This design was run with modified .lib files in place of the original ASAP7 PDK's. Gate delays, capacitances and power were changed (see the excerpt below), so these are not the results of the original ASAP7. The PDK's .lef, .gds and wire RC files are unchanged.

===== src/rtl/bcd_seg_display.sv =====
// Result word -> 4-digit active-low 7-segment display via a serial double-dabble FSM.
// Conversion takes N cycles after accept; in_ready stays low during it, the previous value stays shown.
module bcd_seg_display #(
  parameter int N            = 16,
  parameter int REFRESH_BITS = 17
) (
  input  logic         clk,
  input  logic         nrst,
  input  logic         in_valid,
  output logic         in_ready,
  input  logic [N-1:0] in0,
  output logic [6:0]   seg,
  output logic         dp,
  output logic [3:0]   an
);

  typedef enum logic [1:0] {IDLE, CONVERT, SHOW} state_t;

  localparam int CW = $clog2(N + 1);

  state_t                  state;
  logic [N-1:0]            shift;
  logic [19:0]             bcd;
  logic [CW-1:0]           iter;
  logic                    ovf;
  logic                    ovf_disp;
  logic [15:0]             digits;
  logic [REFRESH_BITS-1:0] refresh;

  logic [19:0]  bcd_adj;
  logic [19:0]  bcd_next;
  logic [N-1:0] shift_next;

  always_comb begin
    bcd_adj = bcd;
    for (int i = 0; i < 5; i++) begin
      if (bcd[4*i +: 4] >= 4'd5) begin
        bcd_adj[4*i +: 4] = bcd[4*i +: 4] + 4'd3;
      end
    end
  end

  assign {bcd_next, shift_next} = {bcd_adj, shift} << 1;

  always_ff @(posedge clk) begin
    if (!nrst) begin
      state    <= IDLE;
      in_ready <= 1'b1;
      shift    <= '0;
      bcd      <= '0;
      iter     <= '0;
      ovf      <= 1'b0;
      ovf_disp <= 1'b0;
      digits   <= '0;
    end else begin
      case (state)
        IDLE, SHOW: begin
          if (in_valid && in_ready) begin
            shift    <= in0;
            bcd      <= '0;
            iter     <= '0;
            ovf      <= (in0 > N'(9999));
            in_ready <= 1'b0;
            state    <= CONVERT;
          end
        end
        CONVERT: begin
          bcd   <= bcd_next;
          shift <= shift_next;
          iter  <= iter + 1'b1;
          // Last iteration: publish the post-shift result directly.
          if (iter == CW'(N - 1)) begin
            digits   <= bcd_next[15:0];
            ovf_disp <= ovf;
            in_ready <= 1'b1;
            state    <= SHOW;
          end
        end
        default: begin
          state    <= IDLE;
          in_ready <= 1'b1;
        end
      endcase
    end
  end

  always_ff @(posedge clk) begin
    if (!nrst) begin
      refresh <= '0;
    end else begin
      refresh <= refresh + 1'b1;
    end
  end

  logic [1:0] sel;
  logic [3:0] nib;
  logic       blank;
  logic       z3, z2, z1;

  assign sel = refresh[REFRESH_BITS-1 -: 2];
  assign z3  = (digits[15:12] == 4'd0);
  assign z2  = z3 && (digits[11:8] == 4'd0);
  assign z1  = z2 && (digits[7:4] == 4'd0);

  always_comb begin
    nib   = digits[3:0];
    blank = 1'b0;
    case (sel)
      2'd0: begin nib = digits[3:0];   blank = 1'b0; end
      2'd1: begin nib = digits[7:4];   blank = z1;   end
      2'd2: begin nib = digits[11:8];  blank = z2;   end
      2'd3: begin nib = digits[15:12]; blank = z3;   end
      default: ;
    endcase
  end

  always_comb begin
    seg = 7'b1111111;
    if (ovf_disp) begin
      seg = 7'b0111111;
    end else if (!blank) begin
      case (nib)
        4'd0: seg = 7'b1000000;
        4'd1: seg = 7'b1111001;
        4'd2: seg = 7'b0100100;
        4'd3: seg = 7'b0110000;
        4'd4: seg = 7'b0011001;
        4'd5: seg = 7'b0010010;
        4'd6: seg = 7'b0000010;
        4'd7: seg = 7'b1111000;
        4'd8: seg = 7'b0000000;
        4'd9: seg = 7'b0010000;
        default: seg = 7'b1111111;
      endcase
    end
  end

  assign an = ~(4'b0001 << sel);
  assign dp = 1'b1;

endmodule

===== config.mk =====
export PLATFORM = asap7
export DESIGN_NAME = bcd_seg_display
export DESIGN_NICKNAME = d
export VERILOG_FILES = /design/src/rtl/bcd_seg_display.sv
export SDC_FILE = /design/constraint.sdc
export NUM_CORES = 1
export LEC_CHECK = 0
export ABC_CLOCK_PERIOD_IN_PS = 500
export BUFFER_PORTS_ARGS = -buffer_cell BUFx2_ASAP7_75t_R
export CAP_MARGIN = 15
export CORE_MARGIN = 1
export CORE_UTILIZATION = 38
export CORNER = TC
export DETAILED_ROUTE_END_ITERATION = 8
export HOLD_SLACK_MARGIN = 15.0
export PLACE_DENSITY = 0.59
export SLEW_MARGIN = 20
export SYNTH_ARGS = -nofsm -noshare
export SYNTH_HDL_FRONTEND = slang
export SYNTH_SLANG_ARGS = --single-unit
export TC_NLDM_LIB_FILES = /design/modified/asap7sc7p5t_AO_RVT_TT_nldm_211120.lib /design/modified/asap7sc7p5t_INVBUF_RVT_TT_nldm_220122.lib /design/modified/asap7sc7p5t_OA_RVT_TT_nldm_211120.lib /design/modified/asap7sc7p5t_SIMPLE_RVT_TT_nldm_211120.lib /design/modified/asap7sc7p5t_SEQ_RVT_TT_nldm_220123.lib

===== constraint.sdc =====
# times in ps, capacitances in fF
create_clock -name clk -period 500 [get_ports clk]
set_clock_uncertainty 10 [all_clocks]
set_input_delay 75 -clock clk [delete_from_list [all_inputs] [get_ports clk]]
set_output_delay 75 -clock clk [all_outputs]
set_load 1 [all_outputs]

===== asap7_excerpts/config.mk =====
# Some lines of asap7/config.mk
# The design's config.mk overrides what is set with ?=.
export DONT_USE_CELLS          = *x1p*_ASAP7* *xp*_ASAP7*
export DONT_USE_CELLS          += SDF* ICG*
export IO_PLACER_H             ?= M4
export IO_PLACER_V             ?= M5
export MIN_ROUTING_LAYER       ?= M2
export MIN_CLK_ROUTING_LAYER   ?= M4
export MAX_ROUTING_LAYER       ?= M7

===== asap7_excerpts/tech.lef =====
# Some lines of asap7/lef/asap7_tech_1x_201209.lef
LAYER M1
  TYPE ROUTING ;
  DIRECTION VERTICAL ;
  PITCH 0.036 ;
  WIDTH 0.018 ;
END M1
LAYER M2
  TYPE ROUTING ;
  DIRECTION HORIZONTAL ;
  WIDTH 0.018 ;
  PITCH 0.045 0.036 ;
END M2
LAYER M3
  TYPE ROUTING ;
  DIRECTION VERTICAL ;
  PITCH 0.036 ;
  WIDTH 0.018 ;
END M3
LAYER M4
  TYPE ROUTING ;
  DIRECTION HORIZONTAL ;
  PITCH 0.048 ;
  WIDTH 0.024 ;
END M4
LAYER M5
  TYPE ROUTING ;
  DIRECTION VERTICAL ;
  PITCH 0.048 ;
  WIDTH 0.024 ;
END M5
LAYER M6
  TYPE ROUTING ;
  DIRECTION HORIZONTAL ;
  PITCH 0.064 ;
  WIDTH 0.032 ;
END M6
LAYER M7
  TYPE ROUTING ;
  DIRECTION VERTICAL ;
  PITCH 0.064 ;
  WIDTH 0.032 ;
  TYPE ROUTING ;
  DIRECTION VERTICAL ;
END M7
# Some lines of asap7/lef/asap7sc7p5t_28_R_1x_220121a.lef
SITE asap7sc7p5t
  CLASS CORE ;
  SIZE 0.054 BY 0.270 ;
END asap7sc7p5t

===== asap7_excerpts/setRC.tcl =====
# Some lines of asap7/setRC.tcl
# Resistance in kohm and capacitance in fF, per um of wire. Final timing uses extracted values instead.
set_layer_rc -layer M2 -resistance 4.62311E-02 -capacitance 1.84542E-01
set_layer_rc -layer M3 -resistance 3.63251E-02 -capacitance 1.53955E-01
set_layer_rc -layer M4 -resistance 2.03083E-02 -capacitance 1.89434E-01
set_layer_rc -layer M5 -resistance 1.93005E-02 -capacitance 1.71593E-01
set_layer_rc -layer M6 -resistance 1.18619E-02 -capacitance 1.76146E-01
set_layer_rc -layer M7 -resistance 1.25311E-02 -capacitance 1.47030E-01
set_wire_rc -signal -resistance 3.23151E-02 -capacitance 1.73323E-01
set_wire_rc -clock -resistance 5.13971E-02 -capacitance 1.44549E-01

===== asap7_excerpts/modified/cells.lib =====
/* modified .lib (not the original values) */
/* Excerpt of the modified library that the flow read. Cells: for some kinds of gate, the type with
   the most instances after synthesis of the first run. Some cells of the worst setup path after
   synthesis of the first run are included. Delay tables are given for some arcs of that path, cut
   to the rows and columns near its slews and loads. Of an arc's conditions, only those that set its
   delay on the path are kept. The other tables are samples, cut to their first index points. Units
   and nominal conditions, the same in each file, are given once. Other cells, attributes and tables
   are omitted. */
/* /design/modified/asap7sc7p5t_AO_RVT_TT_nldm_211120.lib (modified) */
library (asap7sc7p5t_AO_RVT_TT_nldm_211120) {
  delay_model : table_lookup;
  capacitive_load_unit (1,ff);
  leakage_power_unit : "1pW";
  time_unit : "1ps";
  voltage_unit : "1V";
  input_threshold_pct_fall : 50;
  input_threshold_pct_rise : 50;
  nom_voltage : 0.7;
  output_threshold_pct_fall : 50;
  output_threshold_pct_rise : 50;
  slew_lower_threshold_pct_fall : 10;
  slew_lower_threshold_pct_rise : 10;
  slew_upper_threshold_pct_fall : 90;
  slew_upper_threshold_pct_rise : 90;
  lu_table_template (delay_template_7x7_x1) {
    variable_1 : input_net_transition;
    variable_2 : total_output_net_capacitance;
  }
  cell (AO21x1_ASAP7_75t_R) {
    area : 0.08748;
    leakage_power () {
      value : 144.386;
    }
    pin (Y) {
      direction : output;
      function : "(A1 * A2) + (B)";
      max_capacitance : 46.08;
      timing () {
        related_pin : "A1";
        timing_sense : positive_unate;
        timing_type : combinational;
        cell_rise (delay_template_7x7_x1) {
          index_1 ("5, 10, 20");
          index_2 ("0.72, 1.44");
          values ( \
            "16.3236, 19.5276", \
            "17.4083, 20.6107", \
            "19.4007, 22.6064" \
          );
        }
      }
    }
    pin (A1) {
      direction : input;
      capacitance : 0.43926;
    }
    pin (A2) {
      direction : input;
      capacitance : 0.450316;
    }
    pin (B) {
      direction : input;
      capacitance : 0.450882;
    }
  }
}
/* /design/modified/asap7sc7p5t_INVBUF_RVT_TT_nldm_220122.lib (modified) */
library (asap7sc7p5t_INVBUF_RVT_TT_nldm_211120) {
  lu_table_template (delay_template_7x7_x1) {
    variable_1 : input_net_transition;
    variable_2 : total_output_net_capacitance;
  }
  power_lut_template (power_template_7x7_x1) {
    variable_1 : input_transition_time;
    variable_2 : total_output_net_capacitance;
  }
  cell (BUFx2_ASAP7_75t_R) {
    area : 0.0729;
    leakage_power () {
      value : 160.983;
    }
    pin (Y) {
      direction : output;
      function : "A";
      max_capacitance : 92.16;
      internal_power () {
        related_pin : "A";
        rise_power (power_template_7x7_x1) {
          index_1 ("5, 10");
          index_2 ("1.44, 2.88, 5.76");
          values ( \
            "0.137296, 0.143862, 0.149791", \
            "0.134417, 0.140438, 0.147152" \
          );
        }
      }
    }
    pin (A) {
      direction : input;
      capacitance : 0.390024;
    }
  }
  cell (BUFx3_ASAP7_75t_R) {
    area : 0.08748;
    pin (Y) {
      direction : output;
      function : "A";
      max_capacitance : 92.16;
      timing () {
        related_pin : "A";
        timing_sense : positive_unate;
        timing_type : combinational;
        cell_fall (delay_template_7x7_x1) {
          index_1 ("10, 20, 40");
          index_2 ("2.88, 5.76");
          values ( \
            "24.6797, 29.1883", \
            "29.0837, 33.5674", \
            "36.6691, 41.3015" \
          );
        }
      }
    }
    pin (A) {
      direction : input;
      capacitance : 0.459601;
    }
  }
  cell (INVx1_ASAP7_75t_R) {
    area : 0.04374;
    leakage_power () {
      value : 49.1124;
    }
    pin (Y) {
      direction : output;
      function : "!A";
      max_capacitance : 46.08;
      timing () {
        related_pin : "A";
        timing_sense : negative_unate;
        timing_type : combinational;
        cell_rise (delay_template_7x7_x1) {
          index_1 ("5, 10");
          index_2 ("0.72, 1.44, 2.88");
          values ( \
            "8.15044, 11.6127, 18.3791", \
            "10.2652, 13.7068, 20.4292" \
          );
        }
      }
    }
    pin (A) {
      direction : input;
      capacitance : 0.632327;
    }
  }
}
/* /design/modified/asap7sc7p5t_OA_RVT_TT_nldm_211120.lib (modified) */
library (asap7sc7p5t_OA_RVT_TT_nldm_211120) {
  lu_table_template (delay_template_7x7_x1) {
    variable_1 : input_net_transition;
    variable_2 : total_output_net_capacitance;
  }
  cell (OA211x2_ASAP7_75t_R) {
    area : 0.11664;
    leakage_power () {
      value : 198.058;
    }
    pin (Y) {
      direction : output;
      function : "(A1 * B * C) + (A2 * B * C)";
      max_capacitance : 92.16;
      timing () {
        related_pin : "A1";
        timing_sense : positive_unate;
        timing_type : combinational;
        cell_rise (delay_template_7x7_x1) {
          index_1 ("5, 10");
          index_2 ("1.44, 2.88");
          values ( \
            "27.3517, 31.7045", \
            "28.8166, 33.175" \
          );
        }
      }
    }
    pin (A1) {
      direction : input;
      capacitance : 0.37095;
    }
    pin (A2) {
      direction : input;
      capacitance : 0.39285;
    }
    pin (B) {
      direction : input;
      capacitance : 0.299297;
    }
    pin (C) {
      direction : input;
      capacitance : 0.307385;
    }
  }
}
/* /design/modified/asap7sc7p5t_SIMPLE_RVT_TT_nldm_211120.lib (modified) */
library (asap7sc7p5t_SIMPLE_RVT_TT_nldm_211120) {
  lu_table_template (delay_template_7x7_x1) {
    variable_1 : input_net_transition;
    variable_2 : total_output_net_capacitance;
  }
  power_lut_template (power_template_7x7_x1) {
    variable_1 : input_transition_time;
    variable_2 : total_output_net_capacitance;
  }
  cell (AND2x4_ASAP7_75t_R) {
    area : 0.1458;
    pin (Y) {
      direction : output;
      function : "(A * B)";
      max_capacitance : 184.32;
      timing () {
        related_pin : "B";
        timing_sense : positive_unate;
        timing_type : combinational;
        cell_rise (delay_template_7x7_x1) {
          index_1 ("10, 20, 40");
          index_2 ("2.88, 5.76");
          values ( \
            "37.331, 43.9543", \
            "43.2476, 49.8542", \
            "52.3043, 59.0762" \
          );
        }
      }
    }
    pin (A) {
      direction : input;
      capacitance : 0.940994;
    }
    pin (B) {
      direction : input;
      capacitance : 0.907504;
    }
  }
  cell (AND3x1_ASAP7_75t_R) {
    area : 0.08748;
    leakage_power () {
      value : 116.882;
    }
    pin (Y) {
      direction : output;
      function : "(A * B * C)";
      max_capacitance : 46.08;
    }
    pin (A) {
      direction : input;
      capacitance : 0.542575;
    }
    pin (B) {
      direction : input;
      capacitance : 0.508774;
    }
    pin (C) {
      direction : input;
      capacitance : 0.508107;
    }
  }
  cell (MAJx2_ASAP7_75t_R) {
    area : 0.13122;
    leakage_power () {
      value : 324.458;
    }
    pin (Y) {
      direction : output;
      function : "(A * B) + (A * C) + (B * C)";
      max_capacitance : 92.16;
      timing () {
        related_pin : "A";
        timing_sense : positive_unate;
        timing_type : combinational;
        cell_rise (delay_template_7x7_x1) {
          index_1 ("5, 10");
          index_2 ("1.44, 2.88, 5.76");
          values ( \
            "35.5446, 41.8519, 52.5611", \
            "37.9642, 44.2589, 54.9677" \
          );
        }
      }
    }
    pin (A) {
      direction : input;
      capacitance : 0.424309;
    }
    pin (B) {
      direction : input;
      capacitance : 0.800674;
    }
    pin (C) {
      direction : input;
      capacitance : 0.680897;
    }
  }
  cell (NAND2x1_ASAP7_75t_R) {
    area : 0.08748;
    leakage_power () {
      value : 90.3231;
    }
    pin (Y) {
      direction : output;
      function : "(!A) + (!B)";
      max_capacitance : 46.08;
      timing () {
        related_pin : "A";
        timing_sense : negative_unate;
        timing_type : combinational;
        cell_rise (delay_template_7x7_x1) {
          index_1 ("5, 10");
          index_2 ("0.72, 1.44, 2.88");
          values ( \
            "10.5846, 13.6081, 19.5053", \
            "12.3343, 15.4571, 21.3345" \
          );
        }
      }
      internal_power () {
        related_pin : "B";
        rise_power (power_template_7x7_x1) {
          index_1 ("5, 10");
          index_2 ("0.72, 1.44, 2.88");
          values ( \
            "0.168689, 0.175399, 0.180834", \
            "0.162052, 0.16731, 0.173391" \
          );
        }
      }
    }
    pin (A) {
      direction : input;
      capacitance : 0.871361;
    }
    pin (B) {
      direction : input;
      capacitance : 0.871491;
    }
  }
  cell (NOR2x1_ASAP7_75t_R) {
    area : 0.08748;
    leakage_power () {
      value : 101.758;
    }
    pin (Y) {
      direction : output;
      function : "(!A * !B)";
      max_capacitance : 46.08;
      timing () {
        related_pin : "A";
        timing_sense : negative_unate;
        timing_type : combinational;
        cell_rise (delay_template_7x7_x1) {
          index_1 ("5, 10");
          index_2 ("0.72, 1.44, 2.88");
          values ( \
            "17.5677, 22.8784, 33.3405", \
            "20.4138, 25.7664, 36.2829" \
          );
        }
      }
    }
    pin (A) {
      direction : input;
      capacitance : 0.961306;
    }
    pin (B) {
      direction : input;
      capacitance : 0.976493;
    }
  }
  cell (OR3x1_ASAP7_75t_R) {
    area : 0.08748;
    leakage_power () {
      value : 92.8593;
    }
    pin (Y) {
      direction : output;
      function : "(A) + (B) + (C)";
      max_capacitance : 46.08;
    }
    pin (A) {
      direction : input;
      capacitance : 0.402226;
    }
    pin (B) {
      direction : input;
      capacitance : 0.376082;
    }
    pin (C) {
      direction : input;
      capacitance : 0.376277;
    }
  }
  cell (OR5x1_ASAP7_75t_R) {
    area : 0.11664;
    pin (Y) {
      direction : output;
      function : "(A) + (B) + (C) + (D) + (E)";
      max_capacitance : 46.08;
      timing () {
        related_pin : "D";
        timing_sense : positive_unate;
        timing_type : combinational;
        cell_fall (delay_template_7x7_x1) {
          index_1 ("10, 20");
          index_2 ("1.44, 2.88");
          values ( \
            "74.547, 85.2828", \
            "77.5114, 88.2842" \
          );
        }
      }
    }
    pin (A) {
      direction : input;
      capacitance : 0.351329;
    }
    pin (B) {
      direction : input;
      capacitance : 0.319374;
    }
    pin (C) {
      direction : input;
      capacitance : 0.318244;
    }
    pin (D) {
      direction : input;
      capacitance : 0.318672;
    }
    pin (E) {
      direction : input;
      capacitance : 0.344042;
    }
  }
  cell (TIEHIx1_ASAP7_75t_R) {
    area : 0.04374;
    leakage_power () {
      value : 0.754076;
    }
    pin (H) {
      direction : output;
      function : "1";
    }
  }
  cell (XNOR2x1_ASAP7_75t_R) {
    area : 0.17496;
    pin (Y) {
      direction : output;
      function : "(A * B) + (!A * !B)";
      max_capacitance : 46.08;
      timing () {
        related_pin : "B";
        timing_sense : negative_unate;
        timing_type : combinational;
        when : "!A";
        cell_rise (delay_template_7x7_x1) {
          index_1 ("20, 40");
          index_2 ("0.72, 1.44");
          values ( \
            "16.9076, 20.6894", \
            "21.2302, 25.7219" \
          );
        }
      }
    }
    pin (A) {
      direction : input;
      capacitance : 1.21565;
    }
    pin (B) {
      direction : input;
      capacitance : 1.21308;
    }
  }
  cell (XNOR2x2_ASAP7_75t_R) {
    area : 0.16038;
    leakage_power () {
      value : 229.441;
    }
    pin (Y) {
      direction : output;
      function : "(A * B) + (!A * !B)";
      max_capacitance : 92.16;
    }
    pin (A) {
      direction : input;
      capacitance : 0.778124;
    }
    pin (B) {
      direction : input;
      capacitance : 0.752278;
    }
  }
}
/* /design/modified/asap7sc7p5t_SEQ_RVT_TT_nldm_220123.lib (modified) */
library (asap7sc7p5t_SEQ_RVT_TT_nldm_220123) {
  lu_table_template (delay_template_7x7) {
    variable_1 : input_net_transition;
    variable_2 : total_output_net_capacitance;
  }
  power_lut_template (passive_power_template_7x1) {
    variable_1 : input_transition_time;
  }
  cell (DFFHQNx1_ASAP7_75t_R) {
    area : 0.2916;
    leakage_power () {
      value : 349.2;
    }
    pin (QN) {
      direction : output;
      function : "IQN";
      max_capacitance : 46.08;
      timing () {
        related_pin : "CLK";
        timing_sense : non_unate;
        timing_type : rising_edge;
        cell_fall (delay_template_7x7) {
          index_1 ("5, 10");
          index_2 ("0.72, 1.44, 2.88");
          values ( \
            "54.0218, 60.2486, 70.1444", \
            "56.091, 62.3161, 72.2129" \
          );
        }
      }
    }
    pin (CLK) {
      direction : input;
      capacitance : 0.398778;
      internal_power () {
        when : "(!D * !QN)";
        fall_power (passive_power_template_7x1) {
          index_1 ("5, 10, 20");
          values ( \
            "0.568099, 0.564701, 0.558861" \
          );
        }
      }
    }
    pin (D) {
      direction : input;
      capacitance : 0.46941;
    }
    ff (IQN,IQNN) {
      clocked_on : "CLK";
      next_state : "!D";
    }
  }
}

(results with the modified .lib)
### The excerpt's cells in the synthesized netlist of the first run

Instances and area
* BUFx2: count 77, area 5.613 sq um
* DFFHQNx1: count 75, area 21.870 sq um
* NAND2x1: count 58, area 5.074 sq um
* OA211x2: count 42, area 4.899 sq um
* AO21x1: count 39, area 3.412 sq um
* INVx1: count 34, area 1.487 sq um
* AND3x1: count 33, area 2.887 sq um
* NOR2x1: count 28, area 2.449 sq um
* OR3x1: count 20, area 1.750 sq um
* XNOR2x2: count 9, area 1.443 sq um
* BUFx3: count 2, area 0.175 sq um
* XNOR2x1: count 1, area 0.175 sq um
* AND2x4: count 1, area 0.146 sq um
* MAJx2: count 1, area 0.131 sq um
* OR5x1: count 1, area 0.117 sq um
* TIEHIx1: count 1, area 0.044 sq um
* other types (12): count 94, area 9.696 sq um
* total: count 516, area 61.367 sq um

### Slew, load and delay along the worst setup path after synthesis of the first run

No wires, ideal clock.

* path kind: reg2reg
* clock arrival at the launching flip-flop: 0.0 ps

Arc by arc
* DFFHQNx1: pins CLK->QN, edge in and out rise->fall, slew at the input 0.0 ps, fanout 5, output load 2.81 fF, arc delay 67.6 ps, output arrival 67.6 ps
* OR4x1: pins A->Y, edge in and out fall->fall, slew at the input 41.0 ps, fanout 6, output load 2.82 fF, arc delay 75.7 ps, output arrival 143.2 ps
* OR4x1: pins C->Y, edge in and out fall->fall, slew at the input 42.3 ps, fanout 1, output load 0.46 fF, arc delay 61.8 ps, output arrival 205.1 ps
* BUFx3: pins A->Y, edge in and out fall->fall, slew at the input 18.4 ps, fanout 8, output load 3.51 fF, arc delay 29.4 ps, output arrival 234.4 ps
* OR5x1: pins D->Y, edge in and out fall->fall, slew at the input 15.3 ps, fanout 2, output load 1.71 fF, arc delay 78.1 ps, output arrival 312.6 ps
* XNOR2x1: pins B->Y, edge in and out fall->rise, slew at the input 34.9 ps, fanout 1, output load 0.91 fF, arc delay 21.2 ps, output arrival 333.8 ps
* AND2x4: pins B->Y, edge in and out rise->rise, slew at the input 26.1 ps, fanout 1, output load 0.47 fF, arc delay 40.4 ps, output arrival 374.2 ps

* arrival time: 374.2 ps
* required time: 465.6 ps
* slack: 91.4 ps

(results with the modified .lib)
==> results.md, run 1 <==
- Status: finished, final reports clean
- Root Buffer: BUFx4
- Die height: 14.7 µm
- Critical Path RT: 415 ps
- HPWL after DPL: 657 µm
- Max frequency: 2.09 GHz
- Max cap viols: 0
- Startpoint class of the critical path: flip-flop
- Area growth, synth to finish: 4.23%
- Crit-path cells: BUFx6f > NAND2x1 > OA211x2 > OR4x1 > AO21x1 > OR2x2 > BUFx2
- Dominant synthesized flop cell: DFFHQNx1
- Seq cells post-synth: 75
- Top-area cell type share of the netlist area: 35.6%
- Crit Path Category: reg -> out
- Worst skew pair latency: 74 ps
- Number of port buffers: 30
- CP Buf/Inv Count: 2
- Slew HR: 68.0%
- Mean area per synthesized cell: 0.119 µm²
- Worst Hold Class: in -> reg
- Top cells by area, synth: DFFHQNx1 36%, BUFx2 9.1%, NAND2x1 8.3%
- Largest net degree at the start of global routing: 76
- Crit end category: primary output
- Hold Vio Cnt, Final: 0
- I/O pin count: 32
- Die area: 216 µm²
- Max FO, Critical Path: 20
- Synth Instances: 516
- Period minus WS final: 478 ps
- Ant. Diodes: 0
- Static leakage: 80.0 nW
- Max Root-Sink Buffers: 2
- Critical Path AT: 393 ps
- Mapped Area: 61.4 µm²
- # nets final: 507
- Syn Nets: 535
- CP top delay family: simple AND/OR/NAND/NOR gates
- Setup_tns: 0 ps
- Num rows: 46
- Fraction of layout cells with a size suffix above 1: 34.9%
- Initial DRC count: 180
- Vias/cell: 6.61
- Via count: 3869
- Async set-reset flop share out of synthesis: 0%
- Global route total overflow: 0
- Final setup fails: 0
- Max Slew Vio Count: 0
- CTS tree: built
- Tcrit/Tclk final: 95.6%
- Routed Antenna Nets: 0
- Total CTS buffers: 9
- Core ar.: 157 µm²
- Tot GR Track Use: 5.72%
- WL final: 980 µm
- H-tree levels: 3
- Router iterations before antenna repair: 4
- RSZ-0062 raised after global routing: false
- Sink Count: 75
- Leading area contributor after synthesis: DFFHQNx1
- Most numerous cell in the Yosys netlist: BUFx2
- First-pass GRT wire length: 1.61 mm
- DRC violations left: 0
- Critical path's slowest cell: OR4x1
- Post-Place Worst Slack: 68.6 ps
- Peak supply drop: 0.00146 V
- Starting Density: 39.1%
- Worst-margin pin slew: 103 ps
- Post-CTS Setup Bufs: 0
- Syn. warnings: 1
- Final worst slack: 21.9 ps
- Clock transition at path regs: 27 ps
- CP peak stage delay: 70 ps
- Pwr per Cell Area: 5080 mW/mm²
- Die W: 14.7 µm
- Avg WL per Cell: 1.68 µm
- Commonest cells post-synth: 77 x BUFx2, 75 x DFFHQNx1, 58 x NAND2x1
- Synth unique cells: 28
- GPL Wtd Cong: 0.539
- Vias in the first global route: 3530
- Seq/Total Area, Yosys: 35.6%
## report_power, final
part	internal (mW)	switching, mW
Sequential	0.183	0.00456
Combinational	0.0189	0.0178
Clock	0.0433	0.0575
## routing by layer
| layer | track usage [%] | routed length (µm) |
|---|---|---|
| M7 | 0 | 0 |
| M4 | 1.86 | 56 |
| M3 | 10.3 | 437 |
| M6 | 0 | 0 |
| M2 | 13.5 | 458 |
| M5 | 2.39 | 27 |
## cells by family (layout without fill, tap and decap cells)
family,count (synthesis),after routing,synth area share [%]
other,1,1,0.0713
AND/OR/NAND/NOR,192,192,27.8
adder cells (fa/ha/maj),1,1,0.214
XOR/XNOR,12,12,3.16
AO/OA/AOI/OAI,122,122,21.3
buffers and inverters,113,90,11.9
flip-flops,75,75,35.6
## per-stage QoR
stage          total power [mW]  utilization [%]  instances  area [µm²]  hold slack [ps]
2_1_floorplan             0.228                -        516        61.4             64.6
3_3_place_gp              0.230             39.1        565        61.3             67.7
3_5_place_dp              0.230             39.1        565        61.3             68.2
4_1_cts                   0.327             40.2        581        63.0             15.5
5_1_grt                   0.336             40.8        585        64.0             24.8
6_report                  0.325             40.8        585        64.0             31.5
## area by class of cell
type                       count  area [µm²]
sequential                    75        21.9
inverter                      34        1.49
clock buffer                  11        1.36
tie                            1      0.0437
timing repair buffer          40        3.98
clock inverter                 5       0.365
multi-input combinational    327        32.2
fill                         787        93.0
tap                           92        2.68
## worst paths after layout
path / startpoint / endpoint / cells after the start / slack (ps)
min: nrst / refresh[16]$_SDFF_PN0_ / 2 / 31
max: refresh[16]$_SDFF_PN0_ / seg[4] / 7 / 22
max reg2reg: refresh[0]$_SDFF_PN0_ / refresh[16]$_SDFF_PN0_ / 5 / 71
min reg2reg: in_ready$_SDFFE_PN1P_ / in_ready$_SDFFE_PN1P_ / 2 / 68
## layout by cell type, fill, tap and decap left out, drive strengths merged
| cell type | synthesis | layout |
|---|---|---|
| AO21 | 39 | 39 |
| OR3 | 20 | 20 |
| MAJ | 1 | 1 |
| AO22 | 1 | 1 |
| DFFHQN | 75 | 75 |
| OA21 | 18 | 18 |
| XOR2 | 2 | 2 |
| NAND2 | 58 | 58 |
| XNOR2 | 10 | 10 |
| AOI21 | 4 | 4 |
| OA211 | 42 | 42 |
| TIEHI | 1 | 1 |
| INV | 34 | 39 |
| BUF | 79 | 51 |
| AO211 | 1 | 1 |
| AO32 | 8 | 8 |
| NOR2 | 28 | 28 |
| OR2 | 12 | 12 |
| AND4 | 4 | 4 |
| AND2 | 30 | 30 |
| OR5 | 1 | 1 |
| AND3 | 33 | 33 |
| OAI21 | 8 | 8 |
| OR4 | 6 | 6 |
| AO31 | 1 | 1 |
## sequential cells by signal (all words and copies together) (netlist names)
register  cells
shift        16
ovf_disp      1
ovf           1
bcd          16
digits       16
refresh      17
in_ready      1
state         2
iter          5
## timing repair
action,4_1_cts,5_1_grt
resized for setup,0,0
hold endpoints to repair,0,1
hold buffers,0,1
No activity file was read; power rests on OpenSTA's default activity.
==> run 2: changes to the inputs <==
--- a/config.mk
+++ b/config.mk
@@ -9,11 +9,11 @@
 export BUFFER_PORTS_ARGS = -buffer_cell BUFx2_ASAP7_75t_R
 export CAP_MARGIN = 15
 export CORE_MARGIN = 1
-export CORE_UTILIZATION = 38
+export CORE_UTILIZATION = 35
 export CORNER = TC
 export DETAILED_ROUTE_END_ITERATION = 8
 export HOLD_SLACK_MARGIN = 15.0
-export PLACE_DENSITY = 0.59
+export PLACE_DENSITY = 0.56
 export SLEW_MARGIN = 20
 export SYNTH_ARGS = -nofsm -noshare
 export SYNTH_HDL_FRONTEND = slang
(results with the modified .lib)
==> run 2 against run 1 <==
Highest routed layer unchanged. Combinational power increased by 2%. Cell area grew 0.62%. Maximum frequency fell by 0.31%. Die area increased by 7.4%. Worst setup slack worse by 1.5 ps. Global-route usage decreased by 0.15 points. Cell count is 0.85% higher.
==> results.md, run 2 (synthesized netlist as in run 1, its figures left out) <==
- Final Cell Area: 64.4 µm²
- Critical Path RT: 415 ps
- I/O pin count: 32
- Sink Count: 75
- CTS Hold Bufs: 0
- Crit end category: primary output
- Worst skew pair latency: 74 ps
- Die W: 15.2 µm
- Vias in the first global route: 3654
- M4 wire len: 59 µm
- Core ar.: 171 µm²
- Status: finished, final reports clean
- Worst Hold Class: in -> reg
- DRC violations left: 0
- Setup_tns: 0 ps
- Startpoint class of the critical path: flip-flop
- Max Slew Vio Count: 0
- Clock transition at path regs: 27 ps
- WL M2: 482 µm
- Static leakage: 80.7 nW
- Non-Filler Instances: 590
- Hold Slack: 38.9 ps
- Crit Path Category: reg -> out
- Largest register by flop count: refresh
- Tcrit/Tclk final: 95.9%
- Avg WL per Cell: 1.72 µm
- WL final: 1.01 mm
- Hold Crit Depth: 4
- Global route total overflow: 0
- Hold path startpoint: in_valid
- Max FO, Critical Path: 20
- Largest net degree at the start of global routing: 76
- Ant. Diodes: 0
- Hold Vio Cnt, Final: 0
- Period minus WS final: 480 ps
- Worst reg2reg path startpoint: refresh[0]$_SDFF_PN0_
- R2r setup slk: 73 ps
- Final worst slack: 20.4 ps
- First-pass GRT wire length: 1.67 mm
- Fin util: 37.7%
- Multi-input gate area: 32.2 µm²
- Hold Path End: in_ready$_SDFFE_PN1P_
- Post-cts sizing count: 0
- Max frequency: 2.09 GHz
- Post-Place Worst Slack: 72.2 ps
- Num rows: 48
- Most frequent cells in the layout: 75 x DFFHQNx1, 58 x NAND2x1, 42 x OA211x2
- Die height: 15.2 µm
- CTS tree: built
- Pwr per Cell Area: 5180 mW/mm²
- GPL Wtd Cong: 0.532
- Tot GR Track Use: 5.57%
- Peak supply drop: 0.00139 V
- Post-CTS Setup Bufs: 0
- Filler cell count in the final layout: 837
- Routed Antenna Nets: 0
- Max Root-Sink Buffers: 2
- DP Area: 61.7 µm²
- RSZ-0062 raised after global routing: false
- Final Power: 0.333 mW
- Largest register FFs: 17
- Total CTS buffers: 9
- Worst-margin pin slew: 109 ps
- Critical Path AT: 395 ps
- Final setup fails: 0
- Area growth, synth to finish: 4.87%
- Commonest non-fill, non-tap cell in the layout: DFFHQNx1
- Routed M3 length: 440 µm
- Router iterations before antenna repair: 4
- H-tree levels: 3
- Inst Count DP: 571
- Initial DRC count: 126
- Number of port buffers: 30
- Max cap viols: 0
- Die area: 232 µm²
- Starting Density: 35.9%
- Root Buffer: BUFx4
- Seq. cell area: 21.9 µm²
- Worst reg-to-reg path cell count: 5
- Vias/cell: 6.62
- Fraction of layout cells with a size suffix above 1: 35.0%
- R2r endpoint: refresh[16]$_SDFF_PN0_
- Slew HR: 65.9%
- Via count: 3905
- HPWL after DPL: 688 µm
- # nets final: 508
[run 2: metal layers]
layer / GRT usage, % / share of wire [%]
M5: 2.34 / 2.9
M7: 0 / 0
M2: 13.8 / 48
M3: 9.76 / 43
M4: 1.51 / 5.8
M6: 0 / 0
[run 2: layout make-up]
cell class	instances	area share [%]
multi-input combinational	327	50.0
sequential	75	34.0
timing repair buffer	41	6.32
tap	96	4.35
clock buffer	11	2.42
inverter	34	2.31
clock inverter	5	0.544
tie	1	0.0680
[run 2: worst max-delay path by stage]
stage | startpoint | to | slack (ps) | depth (start not counted)
after floorplan | refresh[0]$_SDFF_PN0_ | refresh[16]$_SDFF_PN0_ | 91 | 6
after global placement | refresh[0]$_SDFF_PN0_ | refresh[16]$_SDFF_PN0_ | 77 | 5
after detailed placement | refresh[0]$_SDFF_PN0_ | refresh[16]$_SDFF_PN0_ | 72 | 5
after global routing | refresh[16]$_SDFF_PN0_ | seg[3] | 0.3 | 7
final | refresh[16]$_SDFF_PN0_ | seg[3] | 20 | 7
after CTS | refresh[16]$_SDFF_PN0_ | seg[3] | 19 | 7
[run 2: critical path, cell delays in order, from the launching register on]
cell      delay (ps)
DFFHQNx1          65
BUFx6f            34
NAND2x1           11
OA211x2           41
NOR2x1            42
AND4x1            73
AO211x2           29
BUFx2             21
[run 2: power by group]
group          total, mW  switching, mW  leakage (nW)  internal [mW]
logic             0.0375         0.0181          52.7         0.0193
registers          0.188        0.00459          25.2          0.183
clock network      0.108         0.0575          2.82         0.0509
==> run 3: changes to the inputs <==
--- a/config.mk
+++ b/config.mk
@@ -6,14 +6,14 @@
 export NUM_CORES = 1
 export LEC_CHECK = 0
 export ABC_CLOCK_PERIOD_IN_PS = 500
-export BUFFER_PORTS_ARGS = -buffer_cell BUFx2_ASAP7_75t_R
 export CAP_MARGIN = 15
 export CORE_MARGIN = 1
 export CORE_UTILIZATION = 35
 export CORNER = TC
 export DETAILED_ROUTE_END_ITERATION = 8
+export DONT_BUFFER_PORTS = 1
 export HOLD_SLACK_MARGIN = 15.0
-export PLACE_DENSITY = 0.56
+export PLACE_DENSITY = 0.54
 export SLEW_MARGIN = 20
 export SYNTH_ARGS = -nofsm -noshare
 export SYNTH_HDL_FRONTEND = slang
(results with the modified .lib)
==> run 3 against run 2 <==
Worst setup slack improved by 21 ps. Sequential power hardly changed. Routed wire length up 1.1%. Via count fell by 0.92%. First-iteration DRC count is 17% lower. Non-clock buffer count decreased by 16. Count of clock-buffer cells in the layout unchanged. Global-route usage rose by 0.083 points. Core utilization is 1.1 points lower. Largest power group unchanged.
==> results.md, run 3 (synthesized netlist as in run 1, its figures left out) <==
- Num rows: 48
- Router iterations before antenna repair: 3
- H-tree levels: 3
- Hold Vio Cnt, Final: 0
- Commonest non-fill, non-tap cell in the layout: DFFHQNx1
- Fraction of layout cells with a size suffix above 1: 32.8%
- Worst reg-to-reg path cell count: 5
- RSZ-0062 raised after global routing: false
- Final worst slack: 41.4 ps
- Final setup fails: 0
- Hold path startpoint: in0[0]
- Crit Path Category: reg -> out
- Area growth, synth to finish: 1.73%
- WL M2: 458 µm
- DRC violations left: 0
- Pwr per Cell Area: 5200 mW/mm²
- Vias in the first global route: 3549
- Die area: 232 µm²
- R2r endpoint: refresh[16]$_SDFF_PN0_
- Largest net degree at the start of global routing: 44
- Worst reg2reg path startpoint: refresh[0]$_SDFF_PN0_
- HPWL after DPL: 675 µm
- Switching Fraction: 24.7%
- Sink Count: 75
- Hold Path End: shift[0]$_SDFFE_PN0P_
- I/O pin count: 32
- Routed M3 length: 456 µm
- Global route total overflow: 0
- Worst-margin pin slew: 162 ps
- Total CTS buffers: 9
- Hold Crit Depth: 2
- Worst Hold Class: in -> reg
- Ant. Diodes: 0
- Crit end category: primary output
- Largest register FFs: 17
- Largest register by flop count: refresh
- CTS tree: built
- R2r setup slk: 71 ps
- CP peak stage delay: 70 ps
- Core ar.: 171 µm²
- WL final: 1.02 mm
- Period minus WS final: 459 ps
- Most frequent cells in the layout: 75 x DFFHQNx1, 58 x NAND2x1, 42 x OA211x2
- Comb power frac: 10.9%
- Switch Pwr: 0.0801 mW
- Status: finished, final reports clean
- Setup_tns: 0 ps
- Peak supply drop: 0.00130 V
- Die W: 15.2 µm
- First-pass GRT wire length: 1.66 mm
- Starting Density: 35.9%
- Static leakage: 76.8 nW
- Tot GR Track Use: 5.65%
- CP top delay family: simple AND/OR/NAND/NOR gates
- M4 wire len: 75 µm
- CP Buf/Inv Count: 1
- Via count: 3869
- Pint: 0.244 mW
- Max cap viols: 0
- Part of the power in registers: 57.8%
- Critical Path RT: 415 ps
- # nets final: 492
- Avg WL per Cell: 1.78 µm
- Routed Antenna Nets: 0
- Clock share of power: 31.3%
- Initial DRC count: 105
- Post-Place Worst Slack: 71.5 ps
- Critical Path AT: 374 ps
- Vias/cell: 6.74
- Startpoint class of the critical path: flip-flop
- Clock transition at path regs: 27 ps
- Max Root-Sink Buffers: 2
- Max Slew Vio Count: 0
- Number of port buffers: 0
- Tcrit/Tclk final: 91.7%
- Worst skew pair latency: 74 ps
- Crit-path cells: BUFx6f > NAND2x1 > OA211x2 > OR4x1 > AO21x1 > OR2x2
- Max frequency: 2.18 GHz
- Max FO, Critical Path: 20
- Root Buffer: BUFx4
- Slew HR: 49.5%
- GPL Wtd Cong: 0.540
- Die height: 15.2 µm
- Critical path's slowest cell: OR4x1
==> run 3: worst reg2reg max path: stages (launching register included) <==
cell and delay (ps):
DFFHQNx1 81, OR4x1 81, OR4x1 90, OR5x1 91, XNOR2x1 22, AND2x4 41
==> run 3: layout make-up <==
| type | instances | area (µm²) |
|---|---|---|
| clock buffer | 11 | 1.34 |
| clock inverter | 5 | 0.379 |
| fill | 835 | 108 |
| inverter | 34 | 1.49 |
| multi-input combinational | 327 | 32.2 |
| sequential | 75 | 21.9 |
| tap | 96 | 2.80 |
| tie | 1 | 0.0437 |
| timing repair buffer | 25 | 2.33 |
==> run 3: metrics by stage <==
| step | hold WS [ps] | area (µm²) | power, mW | util, % | instances |
|---|---|---|---|---|---|
| after detailed placement | 68.8 | 59.4 | 0.226 | 34.8 | 540 |
| after CTS | 15.1 | 62.1 | 0.326 | 36.4 | 570 |
| final | 25.0 | 62.4 | 0.324 | 36.6 | 574 |
| after floorplan | 64.6 | 61.4 | 0.228 | - | 516 |
| after global routing | 17.6 | 62.4 | 0.335 | 36.6 | 574 |
| after global placement | 67.1 | 59.4 | 0.226 | 34.8 | 540 |
==> run 3: power by group through the flow <==
stage                     clock [mW]  combinational, mW  sequential [mW]
after global routing           0.109             0.0378            0.188
final                          0.102             0.0354            0.187
after detailed placement           0             0.0312            0.195
after CTS                      0.104             0.0352            0.187
after floorplan                    0             0.0337            0.195
after global placement             0             0.0308            0.195
==> run 3: repair_timing <==
action,CTS,global route
hold buffers,14,4
resized for setup,0,0
setup buffers,0,0
hold endpoints to repair,48,5
==> run 3: metal layers <==
| metal | track usage (%) | part of all wire (%) | up-vias |
|---|---|---|---|
| M1 | - | - | 1609 |
| M2 | 13.4 | 45 | 2083 |
| M7 | 0 | 0 | - |
| M6 | 0 | 0 | 0 |
| M4 | 1.63 | 7.3 | 26 |
| M3 | 10.1 | 45 | 151 |
| M5 | 2.66 | 3.2 | 0 |
==> run 3: worst max-delay path by stage <==
| stage | cells after the start | end | slack [ps] | start |
|---|---|---|---|---|
| after floorplan | 6 | refresh[16]$_SDFF_PN0_ | 91 | refresh[0]$_SDFF_PN0_ |
| after global placement | 5 | refresh[16]$_SDFF_PN0_ | 75 | refresh[0]$_SDFF_PN0_ |
| after detailed placement | 5 | refresh[16]$_SDFF_PN0_ | 71 | refresh[0]$_SDFF_PN0_ |
| after CTS | 6 | seg[4] | 37 | refresh[16]$_SDFF_PN0_ |
| after global routing | 6 | seg[4] | 24 | refresh[16]$_SDFF_PN0_ |
| final | 6 | seg[4] | 41 | refresh[16]$_SDFF_PN0_ |
